--- config.mk ---
export PLATFORM = ihp-sg13g2
export DESIGN_NAME = board_move_ctrl
export DESIGN_NICKNAME = d
export VERILOG_FILES = /design/src/rtl/ttt_pkg.sv /design/src/rtl/board_move_ctrl.sv
export SDC_FILE = /design/constraint.sdc
export NUM_CORES = 1
export LEC_CHECK = 0
export BUFFER_PORTS_ARGS = -buffer_cell sg13g2_buf_1
export CAP_MARGIN = 20
export CORE_MARGIN = 18
export CORE_UTILIZATION = 45
export DETAILED_ROUTE_END_ITERATION = 10
export PLACE_DENSITY = 0.73
export SYNTH_ARGS = -nofsm -noshare
export SYNTH_HDL_FRONTEND = slang
export SYNTH_SLANG_ARGS = --single-unit
--- constraint.sdc ---
create_clock -name clock -period 4.4 [get_ports clock]
set_input_delay 0.22 -clock clock [delete_from_list [all_inputs] [get_ports clock]]
set_output_delay 0.22 -clock clock [all_outputs]
set_load 0.02 [all_outputs]
--- src/rtl/ttt_pkg.sv ---
// Shared square codes and FSM state encodings for the tic-tac-toe move controller.
package ttt_pkg;

  localparam int unsigned NUM_SQUARES = 9;

  typedef enum logic [1:0] {
    EMPTY = 2'b00,
    PL1   = 2'b01,
    PL2   = 2'b10
  } square_t;

  typedef enum logic [2:0] {
    P1_WAIT  = 3'd0,
    P1_CHECK = 3'd1,
    P2_WAIT  = 3'd2,
    P2_CHECK = 3'd3,
    DONE     = 3'd4
  } state_t;

endpackage

--- src/rtl/board_move_ctrl.sv ---
// Board move controller: takes turns, validates moves against the external occupancy detector, writes squares.
// Optional per-turn idle timeout is compiled in with `define MOVE_TIMEOUT_EN.
module board_move_ctrl
  import ttt_pkg::*;
#(
  parameter int unsigned TIMEOUT_CYCLES = 100000000
) (
  input  logic       clock,
  input  logic       reset,
  input  logic       play,
  input  logic [8:0] move_sel,
  input  logic       new_game,
  input  logic       game_over,
  input  logic       illegal_move,
  output logic [1:0] pos1,
  output logic [1:0] pos2,
  output logic [1:0] pos3,
  output logic [1:0] pos4,
  output logic [1:0] pos5,
  output logic [1:0] pos6,
  output logic [1:0] pos7,
  output logic [1:0] pos8,
  output logic [1:0] pos9,
  output logic [8:0] PL1_en,
  output logic [8:0] PL2_en,
  output logic       turn,
`ifdef MOVE_TIMEOUT_EN
  output logic       timeout,
`endif
  output logic       move_err,
  output logic       no_space
);

  if (TIMEOUT_CYCLES < 1) begin : g_bad_timeout
    $error("TIMEOUT_CYCLES must be at least 1");
  end

  state_t                        state_q, state_d;
  square_t [NUM_SQUARES-1:0]     pos_q, pos_d;
  logic    [8:0]                 move_q, move_d;
  logic                          turn_q, turn_d;
  logic                          move_err_q, move_err_d;
  logic                          no_space_q, no_space_d;
  logic                          move_onehot;
  logic                          board_full;
  square_t                       player_code;

`ifdef MOVE_TIMEOUT_EN
  localparam int unsigned CNT_W = (TIMEOUT_CYCLES > 1) ? $clog2(TIMEOUT_CYCLES) : 1;
  logic [CNT_W-1:0] cnt_q, cnt_d;
  logic             timeout_q, timeout_d;
  logic             timeout_hit;

  assign timeout_hit = (cnt_q == CNT_W'(TIMEOUT_CYCLES - 1));
`endif

  // A latched move is only usable when exactly one square is selected.
  assign move_onehot = (move_q != '0) && ((move_q & (move_q - 9'd1)) == '0);
  assign player_code = (state_q == P2_CHECK) ? PL2 : PL1;

  // NOTE: every variable gets a default at the top of the block so no path infers a latch.
  always_comb begin
    state_d    = state_q;
    pos_d      = pos_q;
    move_d     = move_q;
    turn_d     = turn_q;
    move_err_d = 1'b0;
    no_space_d = no_space_q;
    board_full = 1'b0;
    PL1_en     = '0;
    PL2_en     = '0;
`ifdef MOVE_TIMEOUT_EN
    timeout_d  = 1'b0;
`endif

    if (state_q == P1_CHECK && move_onehot) PL1_en = move_q;
    if (state_q == P2_CHECK && move_onehot) PL2_en = move_q;

    if (new_game) begin
      state_d    = P1_WAIT;
      turn_d     = 1'b0;
      move_d     = '0;
      no_space_d = 1'b0;
      for (int i = 0; i < NUM_SQUARES; i++) pos_d[i] = EMPTY;
    end else if (game_over) begin
      // Winner logic overrides any write pending in a CHECK state.
      state_d = DONE;
    end else begin
      unique case (state_q)
        P1_WAIT, P2_WAIT: begin
          if (play) begin
            move_d  = move_sel;
            state_d = (state_q == P1_WAIT) ? P1_CHECK : P2_CHECK;
          end
`ifdef MOVE_TIMEOUT_EN
          else if (timeout_hit) begin
            timeout_d = 1'b1;
            turn_d    = ~turn_q;
            state_d   = (state_q == P1_WAIT) ? P2_WAIT : P1_WAIT;
          end
`endif
        end
        P1_CHECK, P2_CHECK: begin
          if (illegal_move || !move_onehot) begin
            move_err_d = 1'b1;
            state_d    = (state_q == P1_CHECK) ? P1_WAIT : P2_WAIT;
          end else begin
            for (int i = 0; i < NUM_SQUARES; i++) begin
              if (move_q[i]) pos_d[i] = player_code;
            end
            turn_d     = ~turn_q;
            state_d    = (state_q == P1_CHECK) ? P2_WAIT : P1_WAIT;
            board_full = 1'b1;
            for (int i = 0; i < NUM_SQUARES; i++) begin
              if (pos_d[i] == EMPTY) board_full = 1'b0;
            end
            if (board_full) begin
              state_d    = DONE;
              no_space_d = 1'b1;
            end
          end
        end
        DONE:    state_d = DONE;
        default: state_d = P1_WAIT;
      endcase
    end

`ifdef MOVE_TIMEOUT_EN
    // Counter only runs while a player sits in the same WAIT state.
    if (new_game || (state_d != state_q) || !(state_q == P1_WAIT || state_q == P2_WAIT))
      cnt_d = '0;
    else
      cnt_d = cnt_q + 1'b1;
`endif
  end

  // NOTE: sequential state uses non-blocking assignments; the nine squares are plain flops, so resetting them is cheap and required.
  always_ff @(posedge clock or posedge reset) begin
    if (reset) begin
      state_q    <= P1_WAIT;
      for (int i = 0; i < NUM_SQUARES; i++) pos_q[i] <= EMPTY;
      move_q     <= '0;
      turn_q     <= 1'b0;
      move_err_q <= 1'b0;
      no_space_q <= 1'b0;
`ifdef MOVE_TIMEOUT_EN
      cnt_q      <= '0;
      timeout_q  <= 1'b0;
`endif
    end else begin
      state_q    <= state_d;
      pos_q      <= pos_d;
      move_q     <= move_d;
      turn_q     <= turn_d;
      move_err_q <= move_err_d;
      no_space_q <= no_space_d;
`ifdef MOVE_TIMEOUT_EN
      cnt_q      <= cnt_d;
      timeout_q  <= timeout_d;
`endif
    end
  end

  assign pos1     = pos_q[0];
  assign pos2     = pos_q[1];
  assign pos3     = pos_q[2];
  assign pos4     = pos_q[3];
  assign pos5     = pos_q[4];
  assign pos6     = pos_q[5];
  assign pos7     = pos_q[6];
  assign pos8     = pos_q[7];
  assign pos9     = pos_q[8];
  assign turn     = turn_q;
  assign move_err = move_err_q;
  assign no_space = no_space_q;
`ifdef MOVE_TIMEOUT_EN
  assign timeout  = timeout_q;
`endif

endmodule

==> flow_summary.yaml, run 1 <==
power_and_ir_drop:
  total_leakage_power_nw: 216
  seq_power_share_pct: 68.3
  finalPower_mw: 0.606
  ir_drop_uv: 1910
  combPwrFrac_pct: 6.1
  p_sw_mw: 0.104
  power.share.clock_pct: 25.6
  power_density_nw_per_um2: 156
  p_int_mw: 0.502
  switching_share_pct: 17.2
synthesis:
  yosys_warnings: 1
  yosysUniqueCellTypes: 28
  synth_nets: 229
  synth_area_per_cell_um2: 15.6
  syn_area_um2: 3340
  synth_area_leader_cell: "dfrbpq_1"
  yosysMostFrequentCell: "dfrbpq_1"
  ys_seq_elements: 33
  yosysTopAreaCellShare_pct: 48.4
  synthTopCellsByCount: "33 x dfrbpq_1, 24 x inv_1, 18 x a22oi_1, 18 x nor2_1"
  synthFlopType: "dfrbpq_1"
  netlist_top_cells_area: "dfrbpq_1 48%, a22oi_1 5.8%, mux2_1 4.9%"
  ys_seq_area_share_pct: 48.4
  synth_cells: 214
drt:
  avgRoutedWirePerCell_um: 25.3
  metal4WireLength_um: 283
  wl_mm: 7.36
  wl_metal3_mm: 3.27
  vias: 1664
  top_layer: "Metal4"
  metal2_length_mm: 3.81
  drtPass1Iterations: 4
  detail_route.vias_per_cell: 5.72
  drt_iter0_markers: 112
  drc: 0
  detail-route-antenna-nets: 0
clock_tree:
  cts_tree: "done"
  clockRootBuffer: "buf_4"
  cts_max_path_buffers: 2
  clk_latency_ns: 0.22
  hold_buffers: 0
  path_clk_slew_ns: 0.04
  cts.repair.resized: 0
  cts_setup_buffers: 0
  cts_buffers: 9
  clock_sinks: 33
  htreeDepth: 3
global_routing:
  grt_max_degree: 9
  grt_first_pass_wirelength_mm: 11.7
  antenna_found_initial: 0
  overflow: 0
  grt_pass1_vias: 1764
  grt_use_total_pct: 7.35
finish:
  nFillCells: 424
  fin_nets: 301
  regArea_um2: 1620
  regMostFlops: "move_q"
  syn_to_final_growth_pct: 16.7
  multi_input_comb_area_um2: 1440
  top_regs: "move_q (9), state_q (3)"
  n_antenna_cell: 0
  drive_gt1_share_pct: 5.50
  largest_reg_flops: 9
timing:
  slew_headroom_pct: 88.5
  setup_viol: 0
  hold_viol: 0
  rsz0062_at_grt: "no"
  tightest_slew_ns: 0.288
  drv_fanout: 0
  slew_viol_final: 0
  period_share_pct: 46.2
  fin_setup_tns_ns: 0
  clock.fmax_mhz: 492
  fin_crit_ns: 2.03
  clock_skew_ns: 0.00305
place:
  place.gp.congestion: 0.558
  io_buffers: 53
  dp_hpwl_mm: 5.74
floorplan:
  die_h_um: 122
  coreArea_um2: 7150
  initial_utilization_pct: 46.8
  die_area_um2: 14900
  taps: 0
  fp.dieW_um: 122
  ios: 54
  fp-row-count: 22
critical_path:
  r2r_setup_slack_ns: 2.65
  required_ns: 4.18
  crit_fanout: 8
  cp-end-kind: "primary output"
  critPathArrivalTime_ns: 1.81
  r2r_end: "pos2[1]$_DFFE_PP0P_"
  reg2regPathDepth: 7
  critPathLaunchType: "register"
  path_class: "reg2out"
  r2r-start: "move_q[1]$_DFFE_PP0P_"
run_status:
  status: "completed"
min_path:
  min_path_cells: 3
  min_to: "move_q[3]$_DFFE_PP0P_"
  hp-start: "move_sel[3]"
  hold_path.class: "in2reg"
flow_run:
  cap_violations: 0
==> kinds of logic (layout without fill, tap and decap cells) <==
group / Yosys count / after routing / synth area share, %
AO/OA/AOI/OAI: 39 / 39 / 11.8
AND/OR/NAND/NOR: 95 / 95 / 26.3
multiplexers: 9 / 9 / 4.89
buffers and inverters: 38 / 115 / 8.58
flip-flops: 33 / 33 / 48.4
==> layer usage <==
metal	GRT usage [%]	vias up
Metal1	-	898
Metal2	19.5	725
Metal3	10.9	41
Metal4	0	0
Metal5	0	-
==> stage by stage <==
stage	area [um^2]	std cells	hold WS, ns	utilization (%)	worst slack (ns)
finish	3900	291	0.171	54.6	2.37
global route	3900	291	0.158	54.6	2.24
CTS	3900	291	0.158	54.6	2.38
detailed placement	3730	275	0.276	52.2	2.63
global placement	3730	275	0.271	52.2	2.71
floorplan	3340	214	0.314	-	2.82
==> placed cells by master (no fill, tap or decap), types with 11 or more instances in the layout <==
cell type,synthesis,routed
buf_1,6,75
a22oi_1,18,18
inv_1,24,31
dfrbpq_1,33,33
o21ai_1,11,11
and2_1,17,17
nor2_1,18,18
nand2_1,15,15
nor2b_1,11,11
nor3_1,17,17
==> worst max-delay path, stage by stage, from the launching register on <==
cell      delay, ns
dfrbpq_1       0.23
nor4_2         0.21
a21oi_1        0.11
or4_1          0.30
or2_2          0.20
nor3_2         0.09
buf_1          0.19
and2_1         0.13
buf_1          0.13
==> layout make-up <==
type / instances / share of cell area, %
clock inverter: 7 / 0.977
clock buffer: 9 / 3.35
sequential: 33 / 41.5
inverter: 24 / 3.35
multi-input combinational: 143 / 36.9
timing repair buffer: 75 / 14.0
==> worst max path at each step <==
stage                          startpoint             endpoint  slack, ns  depth (start not counted)
finish              move_q[1]$_DFFE_PP0P_            PL1_en[0]       2.37                          8
global route        move_q[1]$_DFFE_PP0P_            PL1_en[2]       2.24                          8
CTS                 move_q[1]$_DFFE_PP0P_            PL1_en[0]       2.38                          8
detailed placement  move_q[1]$_DFFE_PP0P_            PL1_en[0]       2.63                          8
global placement    move_q[0]$_DFFE_PP0P_  pos2[1]$_DFFE_PP0P_       2.71                          7
floorplan           move_q[4]$_DFFE_PP0P_            PL1_en[0]       2.82                          9
==> power groups by stage <==
stage                     logic (mW)  clock network (mW)  registers, mW
final                         0.0371               0.155          0.414
after global routing          0.0416               0.170          0.415
after CTS                     0.0370               0.158          0.414
after detailed placement      0.0368                   0          0.419
after global placement        0.0358                   0          0.419
after floorplan               0.0301                   0          0.417
No activity file was read; power rests on OpenSTA's default activity.
==> run 2: changes to the inputs <==
--- a/config.mk
+++ b/config.mk
@@ -5,12 +5,13 @@
 export SDC_FILE = /design/constraint.sdc
 export NUM_CORES = 1
 export LEC_CHECK = 0
+export ABC_AREA = 1
 export BUFFER_PORTS_ARGS = -buffer_cell sg13g2_buf_1
 export CAP_MARGIN = 20
 export CORE_MARGIN = 18
 export CORE_UTILIZATION = 45
 export DETAILED_ROUTE_END_ITERATION = 10
-export PLACE_DENSITY = 0.73
+export PLACE_DENSITY = 0.75
 export SYNTH_ARGS = -nofsm -noshare
 export SYNTH_HDL_FRONTEND = slang
 export SYNTH_SLANG_ARGS = --single-unit
==> constraint.sdc (replaced) <==
create_clock -name clock -period 1.8 [get_ports clock]
set_input_delay 0.09 -clock clock [delete_from_list [all_inputs] [get_ports clock]]
set_output_delay 0.09 -clock clock [all_outputs]
set_load 0.02 [all_outputs]
==> run 2 against run 1 <==
Net effect: critical path depth up 6; sequential power up 150%; flip-flop and latch count unchanged; die area up 3.8%; power rose to 2.6 times the previous value; register-to-register slack worse by 2.5 ns; global-route usage down 0.37 points; wire length up 4.1%; worst hold slack worse by 0.15 ns; critical path type unchanged.
==> flow_summary.yaml, run 2 <==
power_and_ir_drop:
  total_leakage_power_nw: 219
  ir_drop_uv: 3080
  power_density_nw_per_um2: 357
timing:
  slew_headroom_pct: 84.7
  period_share_pct: 95.0
  clock.fmax_mhz: 585
  hold_viol: 0
  rsz0062_at_grt: "yes"
  whs_ns: 0.0188
  clock_skew_ns: 0.00793
  slew_viol_final: 0
  drv_fanout: 0
  tightest_slew_ns: 0.384
  setup_viol: 0
  fin_crit_ns: 1.71
finish:
  drive_gt1_share_pct: 11.5
  syn_to_final_growth_pct: 24.6
  multi_input_comb_area_um2: 1670
  final_cell_mix: "77 x buf_1, 67 x nand2_1, 41 x nor2_1"
  fin_nets: 385
  regArea_um2: 1620
  final_common_cell: "buf_1"
  largest_reg_flops: 9
  regMostFlops: "move_q"
  nFillCells: 457
  n_antenna_cell: 0
  post-route-util_pct: 57.4
  top_regs: "move_q (9), state_q (3)"
critical_path:
  max_stage_delay_ns: 0.20
  path_cells: "nor2_2 > nand3_1 > buf_1 > nand2_2 > nand2_1 > nor2_1 > nand3_1 > nor2_2 > inv_4 > nor3_2 > inv_2 > buf_8 > nor2_1 > buf_2"
  slowest_stage: "dfrbpq_2"
  required_ns: 1.71
  critPathLaunchType: "register"
  crit_family: "simple AND/OR/NAND/NOR gates"
  cp_num_buf_inv: 5
  crit_fanout: 8
  critPathArrivalTime_ns: 1.62
  path_class: "reg2out"
  cp-end-kind: "primary output"
synthesis:
  synthSimpleGateAreaFrac_pct: 40.0
  synthTopCellsByCount: "69 x nand2_1, 44 x nor2_1, 34 x inv_1"
  yosys_warnings: 1
  synth_cells: 276
  muxShareOfSynthArea_pct: 0
  synth_compound_area_share_pct: 6.54
  yosysTopAreaCellShare_pct: 45.9
  yosysUniqueCellTypes: 22
  yosysMostFrequentCell: "nand2_1"
  synth_comb_area_leader: "simple AND/OR/NAND/NOR gates"
  ys_seq_elements: 33
  synth_area_per_cell_um2: 12.8
  synthFlopType: "dfrbpq_1"
  synth_area_leader_cell: "dfrbpq_1"
  syn_area_um2: 3520
  netlist_top_cells_area: "dfrbpq_1 46%, nand2_1 14%, nor2_1 9.1%"
  synth_nets: 291
  synth-xor-area-share_pct: 0
  ys_seq_area_share_pct: 45.9
drt:
  wl_mm: 7.66
  avgRoutedWirePerCell_um: 20.4
  vias: 2007
  drt_iter0_markers: 99
  detail-route-antenna-nets: 0
  drc: 0
  detail_route.vias_per_cell: 5.35
  drtPass1Iterations: 4
floorplan:
  die_h_um: 124
  fp.dieW_um: 124
  fp-row-count: 23
  ios: 54
  initial_utilization_pct: 46.1
  die_area_um2: 15500
  coreArea_um2: 7640
  taps: 0
place:
  io_buffers: 53
  dp_hpwl_mm: 6.05
  place.gp.congestion: 0.501
global_routing:
  grt_pass1_vias: 2020
  grt_first_pass_wirelength_mm: 12.1
  overflow: 0
  grt_max_degree: 9
  grt_use_total_pct: 6.98
  antenna_found_initial: 0
clock_tree:
  htreeDepth: 3
  cts_tree: "done"
  clk_latency_ns: 0.23
  path_clk_slew_ns: 0.04
  cts_buffers: 9
  clockRootBuffer: "buf_4"
  cts_max_path_buffers: 2
  clock_sinks: 33
min_path:
  hold_path.class: "in2reg"
run_status:
  status: "completed"
flow_run:
  cap_violations: 0
[run 2: cell types whose count changed after synthesis, moves of 6 or more]
cell | before | now
nand2_1 | 15 | 69
nand3_1 | 2 | 29
nor2_1 | 18 | 44
a22oi_1 | 18 | 0
and2_1 | 17 | 0
inv_1 | 24 | 34
mux2_1 | 9 | 0
nor2b_1 | 11 | 3
o21ai_1 | 11 | 17
[run 2: repair_timing]
item / CTS / global route
pin swaps: 1 / 7
endpoints found under the hold margin: 0 / 1
endpoints found under the setup margin: 8 / 33
hold buffers: 0 / 1
resized for setup: 10 / 17
setup buffers: 1 / 17
[run 2: metrics by stage]
stage               setup TNS, ns  worst slack, ns  std cells  area, um^2  power [mW]
floorplan                       0            0.451        276        3520        1.12
global placement                0            0.179        340        3980        1.17
detailed placement              0           0.0621        340        3980        1.17
CTS                             0           0.0204        357        4180        1.55
global route               -0.703          -0.0780        375        4390        1.64
finish                          0           0.0899        375        4390        1.57
[run 2: area by class of cell]
cell class                 count  area share (%)
timing repair buffer          89            16.0
clock buffer                   9            2.98
multi-input combinational    199            38.0
clock inverter                 7           0.868
inverter                      38            5.09
sequential                    33            37.0
[run 2: worst paths after layout]
kind,to,slack [ns],startpoint,depth (start not counted)
min in group asynchronous,move_q[7]$_DFFE_PP0P_,0.08,reset,2
max,PL1_en[0],0.09,move_q[1]$_DFFE_PP0P_,14
max reg2reg,pos7[1]$_DFFE_PP0P_,0.15,move_q[1]$_DFFE_PP0P_,11
min reg2reg,pos4[1]$_DFFE_PP0P_,0.30,pos4[1]$_DFFE_PP0P_,2
min,move_q[8]$_DFFE_PP0P_,0.02,move_sel[8],3
max in group asynchronous,pos9[1]$_DFFE_PP0P_,1.20,reset,4
[run 2: report_power, final]
group	total (mW)	internal (mW)	switching, mW
Combinational	0.158	0.0577	0.0998
Clock	0.380	0.195	0.185
Sequential	1.03	1.02	0.0131
Total	1.57	1.27	0.298
[run 2: worst register-to-register path: stages (launching register included)]
cell and delay (ns):
dfrbpq_2 0.20, nor2_2 0.07, nand3_1 0.17, buf_1 0.12
nor3_1 0.13, nand3_1 0.10, nand2_1 0.05, nand3_1 0.17
nor3_2 0.22, buf_2 0.18, nand2_1 0.07, nand2_1 0.04
[run 2: cell families after synthesis]
family                 count (synthesis)
flip-flops                            33
AO/OA/AOI/OAI                         25
AND/OR/NAND/NOR                      174
buffers and inverters                 44
[run 2: routing by layer]
layer / track usage [%] / up-vias / wire length [um]
Metal3: 11.4 / 36 / 3470
Metal4: 0 / 0 / 149
Metal5: 0 / - / 0
Metal2: 17.3 / 878 / 4040
Metal1: - / 1093 / -
==> run 3: changes to the inputs <==
--- a/config.mk
+++ b/config.mk
@@ -5,13 +5,12 @@
 export SDC_FILE = /design/constraint.sdc
 export NUM_CORES = 1
 export LEC_CHECK = 0
-export ABC_AREA = 1
 export BUFFER_PORTS_ARGS = -buffer_cell sg13g2_buf_1
 export CAP_MARGIN = 20
 export CORE_MARGIN = 18
 export CORE_UTILIZATION = 45
 export DETAILED_ROUTE_END_ITERATION = 10
-export PLACE_DENSITY = 0.75
+export PLACE_DENSITY = 0.76
 export SYNTH_ARGS = -nofsm -noshare
 export SYNTH_HDL_FRONTEND = slang
 export SYNTH_SLANG_ARGS = --single-unit
==> constraint.sdc (replaced) <==
create_clock -name clock -period 1.8 [get_ports clock]
set_input_delay 0.18 -clock clock [delete_from_list [all_inputs] [get_ports clock]]
set_output_delay 0.18 -clock clock [all_outputs]
set_load 0.02 [all_outputs]
==> run 3 against run 2 <==
Net effect: count of clock-buffer cells in the layout is the same; utilization shrank 0.59 points; sequential power is essentially flat; wire length shrank 2.2%; register-to-register slack gained 0.02 ns; critical endpoint is now PL2_en[8]; combinational power shrank 34%; cell area shrank 7.4%; highest routed layer unchanged; flip-flop and latch count is the same; first-iteration DRC count shrank 15%; critical path depth shrank 7; sequential share of layout area grew 3.0 points; largest cell class is now registers.
==> flow_summary.yaml, run 3 (synthesis gave the netlist of run 1 again) <==
critical_path:
  cp-end-kind: "primary output"
  max_stage_delay_ns: 0.23
  path_cells: "nor4_2 > a21oi_1 > or4_1 > or2_2 > nor2_1 > and2_1 > buf_1"
  worst-path-stages: 7
  required_ns: 1.62
  slowest_stage: "or4_1"
  r2r_end: "pos5[0]$_DFFE_PP0P_"
  crit_family: "simple AND/OR/NAND/NOR gates"
  critPathArrivalTime_ns: 1.55
  crit_fanout: 6
  critPathLaunchType: "register"
  reg2regPathDepth: 9
  cp-startpoint: "move_q[0]$_DFFE_PP0P_"
  path_class: "reg2out"
  cp_num_buf_inv: 1
  r2r-start: "move_q[0]$_DFFE_PP0P_"
  cp-endpoint: "PL2_en[8]"
  r2r_setup_slack_ns: 0.17
power_and_ir_drop:
  p_int_mw: 1.24
  total_leakage_power_nw: 209
  ir_drop_uv: 3760
  seq_power_share_pct: 67.6
  power_density_nw_per_um2: 369
  p_sw_mw: 0.261
  switching_share_pct: 17.4
  power.share.clock_pct: 25.4
  combPwrFrac_pct: 7.0
  finalPower_mw: 1.50
timing:
  fin_ws_ns: 0.0723
  drv_fanout: 0
  hold_viol: 0
  slew_headroom_pct: 89.1
  tightest_slew_ns: 0.274
  slew_viol_final: 0
  rsz0062_at_grt: "yes"
  clock_skew_ns: 0.00519
  clock.fmax_mhz: 579
  setup_viol: 0
  fin_crit_ns: 1.73
  period_share_pct: 96.0
finish:
  fin_area_um2: 4060
  regMostFlops: "move_q"
  final_cells: 305
  drive_gt1_share_pct: 11.1
  n_antenna_cell: 0
  fin_nets: 315
  largest_reg_flops: 9
  top_regs: "move_q (9), state_q (3)"
  nFillCells: 408
  final_cell_mix: "76 x buf_1, 31 x inv_1, 29 x dfrbpq_1"
  syn_to_final_growth_pct: 21.6
  final_common_cell: "buf_1"
  post-route-util_pct: 56.9
global_routing:
  antenna_found_initial: 0
  grt_use_total_pct: 7.33
  grt_pass1_vias: 1790
  grt_first_pass_wirelength_mm: 11.7
  grt_max_degree: 9
  overflow: 0
min_path:
  hold_path.class: "in2reg"
floorplan:
  ios: 54
  coreArea_um2: 7150
  taps: 0
  die_h_um: 122
  fp-row-count: 22
  fp.dieW_um: 122
  initial_utilization_pct: 46.8
  die_area_um2: 14900
clock_tree:
  hold_buffers: 0
  clk_latency_ns: 0.23
  htreeDepth: 3
  clockRootBuffer: "buf_4"
  cts_buffers: 9
  cts_max_path_buffers: 2
  cts_tree: "done"
  clock_sinks: 33
  path_clk_slew_ns: 0.04
drt:
  drt_iter0_markers: 84
  drc: 0
  drtPass1Iterations: 4
  wl_mm: 7.49
  detail-route-antenna-nets: 0
  vias: 1755
  metal4WireLength_um: 272
  avgRoutedWirePerCell_um: 24.6
  metal2_length_mm: 3.92
  wl_metal3_mm: 3.30
  detail_route.vias_per_cell: 5.75
place:
  dp_hpwl_mm: 5.81
  io_buffers: 53
  placed_cell_area_um2: 3770
  preCtsSetupSlack_ns: 0.126
  dp_cells: 280
  place.gp.congestion: 0.544
flow_run:
  cap_violations: 0
run_status:
  status: "completed"
[run 3: layout make-up]
class                   count  area [um^2]  area share, %
clock buffers               9          131           3.22
clock inverters             7         38.1          0.938
inverters                  24          131           3.22
multi-input cells         143         1440           35.5
flip-flops and latches     33         1620           40.0
repair buffers             89          699           17.2
[run 3: power groups by stage]
stage / clock (mW) / combinational [mW] / sequential, mW
3_5_place_dp: 0 / 0.0930 / 1.02
6_report: 0.381 / 0.105 / 1.01
4_1_cts: 0.390 / 0.0958 / 1.01
3_3_place_gp: 0 / 0.0914 / 1.02
2_1_floorplan: 0 / 0.0736 / 1.02
5_1_grt: 0.418 / 0.116 / 1.01
[run 3: how the worst min path moves through the flow]
stage                    startpoint                     to  cells after the start  slack, ns
5_1_grt                 move_sel[7]  move_q[7]$_DFFE_PP0P_                      3       0.11
2_1_floorplan           move_sel[0]  move_q[0]$_DFFE_PP0P_                      2       0.29
3_5_place_dp   no_space$_DFFE_PP0P_   no_space$_DFFE_PP0P_                      2       0.28
6_report                move_sel[7]  move_q[7]$_DFFE_PP0P_                      3       0.13
3_3_place_gp   no_space$_DFFE_PP0P_   no_space$_DFFE_PP0P_                      2       0.27
4_1_cts                 move_sel[0]  move_q[0]$_DFFE_PP0P_                      3       0.12
[run 3: stage by stage]
step | hold WS, ns | setup TNS [ns]
finish | 0.125 | 0
CTS | 0.116 | 0
global placement | 0.272 | 0
floorplan | 0.291 | 0
global route | 0.113 | -0.555
detailed placement | 0.276 | 0
[run 3: worst min-delay path: stages]
cell,delay [ns]
buf_1,0.05
a22oi_1,0.06
inv_1,0.03
[run 3: metal layers]
| layer | global-route usage, % | vias up | share of wire (%) |
|---|---|---|---|
| Metal1 | - | 924 | - |
| Metal2 | 18.5 | 781 | 52 |
| Metal3 | 11.5 | 50 | 44 |
| Metal4 | 0.128 | 0 | 3.6 |
| Metal5 | 0 | - | 0 |
[run 3: what timing repair did]
action / in CTS / in global routing
resized for setup: 6 / 12
setup buffers: 5 / 4
endpoints found under the setup margin: 15 / 15
pin swaps: 3 / 5
